## src/rtl/updown_count_pkg.sv

```systemverilog
// Shared definitions for the UpDownCount counter and its monitor:
// state encoding, count-pair type and the next-pair prediction rule.
package updown_count_pkg;

   localparam int CNT_W = 4;
   localparam logic [CNT_W-1:0] COUNT_MAX = '1;

   // Pairs are carried at a fixed maximum width; callers mask to their own WIDTH.
   localparam int PAIR_MAXW = 32;

   typedef enum logic {ACQ, TRACK} mon_state_t;

   typedef struct packed {
      logic [PAIR_MAXW-1:0] up;
      logic [PAIR_MAXW-1:0] dn;
   } count_pair_t;

   // Expected pair one edge after (p, e, s) was sampled. Swap beats enable.
   function automatic count_pair_t predict_next(input count_pair_t p,
                                                input logic e,
                                                input logic s,
                                                input logic [PAIR_MAXW-1:0] mask);
      count_pair_t n;
      n = p;
      if (s) begin
         n.up = p.dn;
         n.dn = p.up;
      end else if (e) begin
         n.up = (p.up + 32'd1) & mask;
         n.dn = (p.dn - 32'd1) & mask;
      end
      return n;
   endfunction

endpackage

```

## src/rtl/updown_count_monitor_sat_counter.sv

```systemverilog
// Saturating event counter with synchronous clear; clear beats increment.
module sat_counter #(
   parameter int W = 8
) (
   input  logic         clk,
   input  logic         rst,
   input  logic         inc,
   input  logic         clr,
   output logic [W-1:0] q
);

   // Count up to all-ones and hold there until cleared.
   always_ff @(posedge clk or posedge rst) begin
      if (rst)                 q <= '0;
      else if (clr)            q <= '0;
      else if (inc && q != '1) q <= q + 1'b1;
   end

endmodule

```

## src/rtl/updown_count_monitor.sv

```systemverilog
// Passive checker for UpDownCount: predicts each next count pair from the
// previous edge's sample and flags deviations, wraps and error history.
module updown_count_monitor
   import updown_count_pkg::*;
#(
   parameter int WIDTH = 4,
   parameter int ERRW  = 8
) (
   input  logic             Clock,
   input  logic             Reset,
   input  logic             Enable,
   input  logic             Swap,
   input  logic [WIDTH-1:0] UpCountS,
   input  logic [WIDTH-1:0] DownCountS,
   input  logic             ClearErr,
   output logic             Locked,
   output logic             Mismatch,
   output logic             Sticky,
   output logic [ERRW-1:0]  ErrorCount,
   output logic             WrapUp,
   output logic             WrapDown
);

   localparam logic [PAIR_MAXW-1:0] MASK = PAIR_MAXW'({WIDTH{1'b1}});

   mon_state_t       state, state_nxt;
   logic [WIDTH-1:0] up_q, dn_q;
   logic             en_q, sw_q;
   count_pair_t      prev_p, pred_p;
   logic             mis_c, step_c, wup_c, wdn_c;

   // Next state and comparison of the live pair against the prediction.
   always_comb begin
      state_nxt = TRACK;
      mis_c     = 1'b0;
      step_c    = 1'b0;
      wup_c     = 1'b0;
      wdn_c     = 1'b0;
      prev_p.up = PAIR_MAXW'(up_q);
      prev_p.dn = PAIR_MAXW'(dn_q);
      pred_p    = predict_next(prev_p, en_q, sw_q, MASK);
      case (state)
         ACQ:   state_nxt = TRACK;
         TRACK: begin
            mis_c  = (pred_p.up != PAIR_MAXW'(UpCountS)) ||
                     (pred_p.dn != PAIR_MAXW'(DownCountS));
            step_c = en_q & ~sw_q;
            wup_c  = ~mis_c & step_c & (up_q == '1);
            wdn_c  = ~mis_c & step_c & (dn_q == '0);
         end
         default: state_nxt = ACQ;
      endcase
   end

   // State register; leaving ACQ after one capture edge.
   always_ff @(posedge Clock or posedge Reset) begin
      if (Reset) state <= ACQ;
      else       state <= state_nxt;
   end

   // Sample every edge; the observed pair is always the next base, which
   // resynchronises after a fault so one fault gives one error.
   always_ff @(posedge Clock or posedge Reset) begin
      if (Reset) begin
         up_q <= '0;
         dn_q <= '0;
         en_q <= 1'b0;
         sw_q <= 1'b0;
      end else begin
         up_q <= UpCountS;
         dn_q <= DownCountS;
         en_q <= Enable;
         sw_q <= Swap;
      end
   end

   // Registered single-cycle event pulses.
   always_ff @(posedge Clock or posedge Reset) begin
      if (Reset) begin
         Mismatch <= 1'b0;
         WrapUp   <= 1'b0;
         WrapDown <= 1'b0;
      end else begin
         Mismatch <= mis_c;
         WrapUp   <= wup_c;
         WrapDown <= wdn_c;
      end
   end

   // Sticky error flag; a coincident clear wins over a new mismatch.
   always_ff @(posedge Clock or posedge Reset) begin
      if (Reset)         Sticky <= 1'b0;
      else if (ClearErr) Sticky <= 1'b0;
      else if (mis_c)    Sticky <= 1'b1;
   end

   assign Locked = (state == TRACK);

   sat_counter #(.W(ERRW)) u_errcnt (
      .clk (Clock),
      .rst (Reset),
      .inc (mis_c),
      .clr (ClearErr),
      .q   (ErrorCount)
   );

endmodule

```

## config.mk

```make
export PLATFORM = asap7
export DESIGN_NAME = updown_count_monitor
export DESIGN_NICKNAME = d
export VERILOG_FILES = /design/src/rtl/updown_count_pkg.sv /design/src/rtl/updown_count_monitor_sat_counter.sv /design/src/rtl/updown_count_monitor.sv
export SDC_FILE = /design/constraint.sdc
export NUM_CORES = 1
export LEC_CHECK = 0
export ABC_CLOCK_PERIOD_IN_PS = 515
export BUFFER_PORTS_ARGS = -buffer_cell BUFx2_ASAP7_75t_R
export CORE_UTILIZATION = 35
export CORNER = BC
export DETAILED_ROUTE_END_ITERATION = 8
export PLACE_DENSITY_LB_ADDON = 0.2
export SKIP_CTS_REPAIR_TIMING = 1
export SLEW_MARGIN = 5
export SYNTH_ARGS = -nofsm -noshare
export SYNTH_HDL_FRONTEND = slang
export SYNTH_SLANG_ARGS = --single-unit
```

## constraint.sdc

```tcl
# times in ps, capacitances in fF
create_clock -name Clock -period 515 [get_ports Clock]
set_clock_uncertainty 10 [all_clocks]
set_input_delay 51.5 -clock Clock [delete_from_list [all_inputs] [get_ports Clock]]
set_output_delay 51.5 -clock Clock [all_outputs]
set_load 0.5 [all_outputs]
```

==> impl_results.md, run 1 <==
- Combinational Power Share: 23.2%
- Worst EP required: 528 ps
- Layout cell share with drive strength beyond 1: 29.4%
- Num CTS Buffers: 3
- Tot Pwr: 0.000110 W
- CTS H-tree depth: 1
- Setup violations, final: 0
- Diodes inserted: 0
- Largest net degree at the start of global routing: 24
- Synth area leaders: DFFASRHQNx1, INVx1, OAI21x1
- Power Dens Cells: 4420 mW/mm2
- Count leader, synth: INVx1
- Drt first pass iters: 2
- Min-delay worst type: in2reg
- Sequential share of the synthesized area: 42.0%
- Reg2reg setup slack: 205 ps
- Nets@finish: 201
- CP peak stage delay: 82 ps
- Die area: 94.2 um2
- DR vias: 1,367
- Synth top cells by count: INVx1, DFFASRHQNx1, OR3x1
- Final WL: 360 um
- Maximum ir drop on the vdd rail: 947 uV
- Sw frac: 34.1%
- Post-Syn Area per Cell: 0.148 um2
- Number of global-route vias before repair: 1,319
- Hold Path Stages: 1
- I/O Buffers: 25
- # DRC: 0
- Share of the synthesized area in the top cell type: 42.0%
- Slew Viols, Final: 0
- Internal power: 0.0000724 W
- Grt total ovfl: 0
- DRT iter0 DRCs: 51
- Min cycle time layout: 310 ps
- Clk sinks: 23
- Slowest cell on crit path: DFFASRHQNx1
- Arrival time at the worst endpoint: 323 ps
- Rows: 28
- Net switching power: 0.0000376 W
- Synthesized cell area: 20.8 um2
- Synthesized flop and latch total: 23
- Clock power frac: 27.8%
- Worst Path Max Fanout: 17
- Pleak: 11.3 nW
- Avg WL per Cell: 1.48 um
- CP dominant cell by count: OA21x2
- Async set or reset register ratio after synthesis: 100%
- Max Buffers Root-to-Sink: 2
- Placed wire-length estimate: 283 um
- Die height: 9.70 um
- Area Overhead vs Synth: 19.7%
- Final Hold Fails: 0
- Worst Tran Pin Value: 141 ps
- Placeable Area: 58.0 um2
- Startpoint Class: flop
- Period utilisation layout: 60.2%
- FF-to-FF path depth: 7
- Worst path cell trace: INVx1 > OR5x1 > AO31x2 > AOI22x1 > AND5x2 > OA21x2 > OA21x2
- # IOs: 26
- CTS tree: built
- Fmax: 3230 MHz
- Setup_tns: 0 ps
- Placer congestion estimate: 0.494
- Biggest area consumer among synthesized cells: DFFASRHQNx1
- Post-synth top flop: DFFASRHQNx1
- RSZ-0062 raised after global routing: false
- Max Cap Viol: 0
- Sequential power share: 48.9%
- Die W: 9.70 um
- Cells after Synth: 140
- Post-DRT Antenna Nets: 0
- Crit. End Element: flop
- Outcome: complete, no violations
- CTS root buf: BUFx2
- Clock-pin slew on the worst setup and hold paths: 29 ps
- Total GRT Usage: 4.81%
- CP Class: reg2reg
- Worst-Skew Late Latency: 36 ps
- Slew margin rel.: 55.9%
- Count of different cell masters after synthesis: 31
- Initial Util: 35.8%
- Vias per Instance: 5.63
- YS warnings: 1
- Global-route wire length before repair: 603 um
==> logic make-up after synthesis <==
kind of cell | count (synthesis) | synth area share (%)
compound gates | 28 | 17.1
other cells | 1 | 0.211
simple gates | 45 | 22.6
flops | 23 | 42.0
buf+inv | 32 | 9.19
xor+xnor | 11 | 8.98
==> placed cells by master (no fill, tap or decap), types with 2 or more instances in the layout <==
master / instances
AO31x2: 2
OR5x1: 2
AO21x1: 3
XNOR2x2: 4
AOI21x1: 2
AND2x2: 2
AND4x1: 2
OA21x2: 4
INVx1: 25
OAI21x1: 9
DFFASRHQNx1: 23
NOR2x1: 7
NAND2x1: 3
AND3x1: 3
OR2x2: 3
OR4x1: 8
TIEHIx1: 24
AOI22x1: 2
BUFx2: 31
XNOR2x1: 6
OA211x2: 4
OR3x1: 10
AND5x2: 2
==> cell type report <==
cell class                      count  area [um2]
Fill cell                         314        33.1
Multi-Input combinational cell     84        10.1
Sequential cell                    23        8.72
Timing Repair Buffer               27        1.97
Tap cell                           56        1.63
Inverter                           25        1.09
Tie cell                           24        1.05
Clock buffer                        4       0.292
==> metrics by stage <==
stage | hold slack (ps) | std cells | utilization (%) | worst slack, ps | instance area, um2
floorplan | 27.8 | 163 | - | 269 | 21.8
global placement | 29.2 | 237 | 42.1 | 218 | 24.4
detailed placement | 30.4 | 237 | 42.1 | 214 | 24.4
CTS | 0.567 | 241 | 42.6 | 209 | 24.7
global route | 0.448 | 243 | 42.9 | 199 | 24.9
finish | 2.66 | 243 | 42.9 | 205 | 24.9
==> routing by layer <==
layer  vias up  routed length, um  GRT usage (%)
M7           -                  0              0
M6           0                  0              0
M5           0                 17           1.98
M4          18                 19           1.64
M3          50                169           8.96
M2         769                153           11.0
M1         530                  -              -
==> sequential cells by signal (all words and copies together) (netlist names) <==
signal	count
sw_q	1
u_errcnt.q	8
dn_q	4
WrapUp	1
Sticky	1
Mismatch	1
up_q	4
en_q	1
WrapDown	1
Locked	1
==> power by group through the flow <==
| stage | combinational [W] | sequential [W] | clock (W) |
|---|---|---|---|
| after global routing | 0.0000269 | 0.0000542 | 0.0000334 |
| after global placement | 0.0000251 | 0.0000553 | 0 |
| after CTS | 0.0000254 | 0.0000539 | 0.0000317 |
| after detailed placement | 0.0000253 | 0.0000553 | 0 |
| after floorplan | 0.0000236 | 0.0000523 | 0 |
| final | 0.0000256 | 0.0000538 | 0.0000306 |
==> worst paths after layout <==
check | startpoint | end
max | sw_q$_DFF_PP0_ | u_errcnt.q[0]$_DFFE_PP0P_
min | UpCountS[2] | up_q[2]$_DFF_PP0_
max reg2reg | sw_q$_DFF_PP0_ | u_errcnt.q[0]$_DFFE_PP0P_
min reg2reg | u_errcnt.q[7]$_DFFE_PP0P_ | u_errcnt.q[7]$_DFFE_PP0P_
max in group asynchronous | Reset | up_q[0]$_DFF_PP0_
min in group asynchronous | Reset | dn_q[1]$_DFF_PP0_
==> worst max-delay path, delay by kind of cell, from the launching register on <==
kind	cells	cell delay [ps]
compound gates	4	72
flops	1	82
simple gates	2	90
buf+inv	1	36
No activity file was read; power rests on OpenSTA's default activity.
==> run 2, diff against run 1 <==
- ABC_CLOCK_PERIOD_IN_PS: 515 -> 265
- clock period: 515 -> 265 ps (I/O delays scaled with it)
==> impl_results.md, run 2 (synthesis results as in run 1) <==
- Arrival time at the worst endpoint: 267 ps (was 323 ps)
- Number of flip-flops in the largest register: 8 (unchanged)
- Period utilisation layout: 95.6% (was 60.2%)
- Multi-input logic area: 10.2 um2 (was 10.1 um2)
- Commonest non-fill, non-tap cell in the layout: BUFx2 (unchanged)
- Placeable Area: 58.0 um2 (unchanged)
- Worst path cell trace: BUFx4f > INVx1 > AO211x2 > AO31x2 > AOI22x1 > AND5x2 > BUFx6f > OR4x1 > NAND2x1 (was INVx1 > OR5x1 > AO31x2 > AOI22x1 > AND5x2 > OA21x2 > OA21x2)
- Clk sinks: 23 (unchanged)
- CP peak stage delay: 51 ps (was 82 ps)
- Fmax: 3950 MHz (was 3230 MHz)
- FF-to-FF path depth: 9 (was 7)
- Nets@finish: 237 (was 201)
- Pleak: 13.5 nW (was 11.3 nW)
- Placed cells: 247 (was 237)
- M4 Routed Length: 27 um (was 19 um)
- Worst Path Max Fanout: 10 (was 17)
- Max Cap Viol: 0 (unchanged)
- Die W: 9.70 um (unchanged)
- Fillcell total: 329 (was 314)
- Grt total ovfl: 0 (unchanged)
- Most frequent cells in the layout: BUFx2, INVx1, TIEHIx1 (unchanged)
- Startpoint Class: flop (unchanged)
- Worst EP required: 278 ps (was 528 ps)
- CP Class: reg2reg (unchanged)
- WL M2: 168 um (was 153 um)
- # DRC: 0 (unchanged)
- Area Overhead vs Synth: 33.8% (was 19.7%)
- Min cycle time layout: 253 ps (was 310 ps)
- Avg WL per Cell: 1.45 um (was 1.48 um)
- Register area: 8.72 um2 (unchanged)
- Setup_tns: 0 ps (unchanged)
- Vias per Instance: 5.59 (was 5.63)
- Placer congestion estimate: 0.510 (was 0.494)
- Placed wire-length estimate: 299 um (was 283 um)
- Final WL: 404 um (was 360 um)
- Crit. End Element: flop (unchanged)
- Total GRT Usage: 5.03% (was 4.81%)
- Max Buffers Root-to-Sink: 2 (unchanged)
- Die area: 94.2 um2 (unchanged)
- Crit path depth: 9 (was 7)
- Initial Util: 35.8% (unchanged)
- Slew Viols, Final: 0 (unchanged)
- Setup violations, final: 0 (unchanged)
- Layout cell share with drive strength beyond 1: 40.4% (was 29.4%)
- Outcome: complete, no violations (unchanged)
- Diodes inserted: 0 (unchanged)
- Slowest cell on crit path: DFFASRHQNx1 (unchanged)
- DR vias: 1,561 (was 1,367)
- M3 WL post-DR: 194 um (was 169 um)
- I/O Buffers: 25 (unchanged)
- Top delay family on crit path: simple AND/OR/NAND/NOR gates (unchanged)
- RSZ-0062 raised after global routing: false (unchanged)
- Reg2reg setup slack: 12 ps (was 205 ps)
- Hold Path Stages: 3 (was 1)
- # IOs: 26 (unchanged)
- CTS H-tree depth: 1 (unchanged)
- Worst Tran Pin Value: 147 ps (was 141 ps)
- Buffers and inverters on the worst path: 3 (was 1)
- Die height: 9.70 um (unchanged)
- Rows: 28 (unchanged)
- Global-route wire length before repair: 622 um (was 603 um)
- Min-delay worst type: in2reg (unchanged)
- Final Hold Fails: 0 (unchanged)
- Largest net degree at the start of global routing: 24 (unchanged)
- CTS tree: built (unchanged)
- CTS root buf: BUFx2 (unchanged)
- Num CTS Buffers: 3 (unchanged)
- Worst-Skew Late Latency: 36 ps (about the same)
- Largest regs: u_errcnt.q (8), dn_q (4), up_q (4) (unchanged)
- Clock-pin slew on the worst setup and hold paths: 29 ps (about the same)
- Cell Count, Final, Fillers Out: 279 (was 243)
- DRT iter0 DRCs: 31 (was 51)
- Maximum ir drop on the vdd rail: 2380 uV (was 947 uV)
- Drt first pass iters: 2 (unchanged)
- Post-DRT Antenna Nets: 0 (unchanged)
- Most flop-heavy register: u_errcnt.q (unchanged)
- Power Dens Cells: 8160 mW/mm2 (was 4420 mW/mm2)
- Slew margin rel.: 54.1% (was 55.9%)
- Number of global-route vias before repair: 1,343 (was 1,319)
==> run 2: cell count changes in the layout (fill, tap and decap cells not counted), sizes merged <==
cell | previous run | this run
AND5 | 2 | 3
BUF | 31 | 66
==> run 2: routing by layer <==
layer  vias up  GRT usage (%)  part of all wire (%)
M6           0              0                     0
M5           0           1.67                   3.5
M2         863           11.9                    42
M3          73           9.19                    48
M7           -              0                     0
M4          17           1.94                   6.7
M1         608              -                     -
==> run 2: report_power, final <==
group	switching, W	total (W)	internal (W)	leakage [nW]
Sequential	0.00000622	0.000101	0.0000947	2.55
Clock	0.0000400	0.0000603	0.0000203	0.174
Combinational	0.0000312	0.0000657	0.0000345	10.7
==> run 2: through the flow <==
step / utilization [%] / hold slack (ps) / total power, W / setup slack (ps) / instance area [um2]
after floorplan: - / 6.53 / 0.000147 / 19.0 / 21.8
after global placement: 43.6 / 17.6 / 0.000160 / 11.0 / 25.3
after detailed placement: 43.6 / 17.7 / 0.000161 / 7.92 / 25.3
after CTS: 44.1 / -24.4 / 0.000219 / 3.39 / 25.6
after global routing: 48.0 / 0.350 / 0.000237 / 4.07 / 27.8
final: 48.0 / 2.56 / 0.000227 / 11.6 / 27.8
==> run 2: layout make-up <==
cell class / instances / area share, %
multi-input cells: 85 / 36.8
tie cells: 24 / 3.78
well taps: 56 / 5.87
inverters: 25 / 3.93
clock buffers: 4 / 1.05
repair buffers: 62 / 17.3
flip-flops and latches: 23 / 31.4
==> run 2: worst paths after layout <==
check                                          start                        end
setup / recovery                      en_q$_DFF_PP0_  u_errcnt.q[4]$_DFFE_PP0P_
hold / removal                         DownCountS[3]          dn_q[3]$_DFF_PP0_
setup reg to reg                      en_q$_DFF_PP0_  u_errcnt.q[4]$_DFFE_PP0P_
hold reg to reg            u_errcnt.q[7]$_DFFE_PP0P_  u_errcnt.q[7]$_DFFE_PP0P_
max in group asynchronous                      Reset          up_q[0]$_DFF_PP0_
min in group asynchronous                      Reset          dn_q[0]$_DFF_PP0_
==> run 2: worst min-delay path: cells and delay by family <==
| kind | cells | cell delay, ps |
|---|---|---|
| buffers and inverters | 3 | 36 |
==> run 3, diff against run 2 <==
- CELL_PAD_IN_SITES_DETAIL_PLACEMENT: not set -> 0
- CELL_PAD_IN_SITES_GLOBAL_PLACEMENT: not set -> 1
==> impl_results.md, run 3 (synthesis results as in run 1) <==
- Outcome: complete, no violations (unchanged)
- Slew Viols, Final: 0 (unchanged)
- CTS root buf: BUFx2 (unchanged)
- Min-delay worst type: in2reg (unchanged)
- Number of flip-flops in the largest register: 8 (unchanged)
- Largest regs: u_errcnt.q (8), dn_q (4), up_q (4) (unchanged)
- Total GRT Usage: 4.91% (was 5.03%)
- Final setup margin: 9.95 ps (was 11.6 ps)
- Global-route wire length before repair: 607 um (was 622 um)
- Nets@finish: 236 (was 237)
- Most flop-heavy register: u_errcnt.q (unchanged)
- Slew margin rel.: 55.3% (was 54.1%)
- DRT iter0 DRCs: 17 (was 31)
- Clk sinks: 23 (unchanged)
- Num CTS Buffers: 3 (unchanged)
- CP peak stage delay: 56 ps (was 51 ps)
- # IOs: 26 (unchanged)
- CTS tree: built (unchanged)
- Die area: 94.2 um2 (unchanged)
- Period utilisation layout: 96.2% (was 95.6%)
- Placeable Area: 58.0 um2 (unchanged)
- Area Overhead vs Synth: 34.3% (was 33.8%)
- Clock-pin slew on the worst setup and hold paths: 30 ps (was 29 ps)
- Worst-Skew Late Latency: 36 ps (about the same)
- Crit. End Element: flop (unchanged)
- Diodes inserted: 0 (unchanged)
- Worst Tran Pin Value: 143 ps (was 147 ps)
- DR vias: 1,496 (was 1,561)
- Min cycle time layout: 255 ps (was 253 ps)
- Grt total ovfl: 0 (unchanged)
- Largest net degree at the start of global routing: 24 (unchanged)
- Slowest cell on crit path: DFFASRHQNx1 (unchanged)
- Setup violations, final: 0 (unchanged)
- Worst EP required: 279 ps (was 278 ps)
- CP dominant cell by count: BUFx6f
- Number of global-route vias before repair: 1,315 (was 1,343)
- Final WL: 400 um (was 404 um)
- Commonest non-fill, non-tap cell in the layout: BUFx2 (unchanged)
- Avg WL per Cell: 1.44 um (was 1.45 um)
- Vias per Instance: 5.38 (was 5.59)
- Top delay family on crit path: simple AND/OR/NAND/NOR gates (unchanged)
- # DRC: 0 (unchanged)
- Maximum ir drop on the vdd rail: 2910 uV (was 2380 uV)
- Drt first pass iters: 2 (unchanged)
- Worst path cell trace: BUFx6f > OR5x1 > NAND3x1 > AOI22x1 > AND5x2 > BUFx6f > OR4x1 > NAND2x1 (was BUFx4f > INVx1 > AO211x2 > AO31x2 > AOI22x1 > AND5x2 > BUFx6f > OR4x1 > NAND2x1)
- Placer congestion estimate: 0.545 (was 0.510)
- Die height: 9.70 um (unchanged)
- Fmax: 3920 MHz (was 3950 MHz)
- Final Hold Fails: 0 (unchanged)
- Power Dens Cells: 8960 mW/mm2 (was 8160 mW/mm2)
- Most frequent cells in the layout: BUFx2, INVx1, TIEHIx1 (unchanged)
- Max Buffers Root-to-Sink: 2 (unchanged)
- CTS H-tree depth: 1 (unchanged)
- Startpoint Class: flop (unchanged)
- Fillcell total: 323 (was 329)
- Max Cap Viol: 0 (unchanged)
- Pre-CTS WS: 7.32 ps (was 7.92 ps)
- Post-DRT Antenna Nets: 0 (unchanged)
- CP Class: reg2reg (unchanged)
- Arrival time at the worst endpoint: 269 ps (was 267 ps)
- Setup_tns: 0 ps (unchanged)
- Worst Path Max Fanout: 8 (was 10)
- Buffers and inverters on the worst path: 2 (was 3)
- I/O Buffers: 25 (unchanged)
- Layout cell share with drive strength beyond 1: 40.1% (was 40.4%)
- Pleak: 13.6 nW (was 13.5 nW)
- Initial Util: 35.8% (unchanged)
- Die W: 9.70 um (unchanged)
- RSZ-0062 raised after global routing: false (unchanged)
- Placed wire-length estimate: 294 um (was 299 um)
- Rows: 28 (unchanged)
==> run 3: per-layer routing <==
metal | vias to the layer above | GRT usage, % | routed length, um
M5 | 0 | 1.50 | 16
M7 | - | 0 | 0
M3 | 62 | 8.80 | 186
M2 | 817 | 11.8 | 172
M1 | 603 | - | -
M6 | 0 | 0 | 0
M4 | 14 | 1.98 | 25
==> run 3: through the flow <==
| stage | area, um2 | util [%] | hold slack [ps] | cells | power [W] |
|---|---|---|---|---|---|
| finish | 27.9 | 48.1 | 1.58 | 278 | 0.000250 |
| global route | 27.9 | 48.1 | 0.0474 | 278 | 0.000259 |
| CTS | 25.8 | 44.5 | -24.9 | 251 | 0.000243 |
| detailed placement | 25.4 | 43.7 | 17.7 | 247 | 0.000160 |
| global placement | 25.4 | 43.7 | 17.6 | 247 | 0.000160 |
| floorplan | 21.8 | - | 6.53 | 163 | 0.000147 |
==> run 3: final timing paths <==
kind / slack [ps] / cells past startpoint / startpoint / end
setup / recovery: 10 / 8 / en_q$_DFF_PP0_ / u_errcnt.q[4]$_DFFE_PP0P_
hold / removal: 2 / 3 / DownCountS[3] / dn_q[3]$_DFF_PP0_
hold reg to reg: 30 / 1 / u_errcnt.q[7]$_DFFE_PP0P_ / u_errcnt.q[7]$_DFFE_PP0P_
setup reg to reg: 10 / 8 / en_q$_DFF_PP0_ / u_errcnt.q[4]$_DFFE_PP0P_
min in group asynchronous: 10 / 2 / Reset / up_q[0]$_DFF_PP0_
max in group asynchronous: 211 / 2 / Reset / u_errcnt.q[0]$_DFFE_PP0P_
==> run 3: where the power goes <==
part           switching [W]  leakage (nW)  internal (W)
combinational      0.0000313          10.7     0.0000346
clock              0.0000422         0.359     0.0000412
sequential        0.00000607          2.55     0.0000947
==> run 3: worst reg2reg max path: stages, from the launching register on <==
cell and delay (ps):
DFFASRHQNx1 56, BUFx6f 22, OR5x1 39, NAND3x1 16, AOI22x1 14, AND5x2 28, BUFx6f 19, OR4x1 29
NAND2x1 9
==> run 3: final cells by class <==
cell class | instances | area (um2) | area share [%]
flip-flops and latches | 23 | 8.72 | 31.2
inverters | 25 | 1.09 | 3.92
repair buffers | 61 | 4.74 | 17.0
multi-input cells | 85 | 10.2 | 36.6
clock buffers | 4 | 0.452 | 1.62
tie cells | 24 | 1.05 | 3.76
well taps | 56 | 1.63 | 5.85
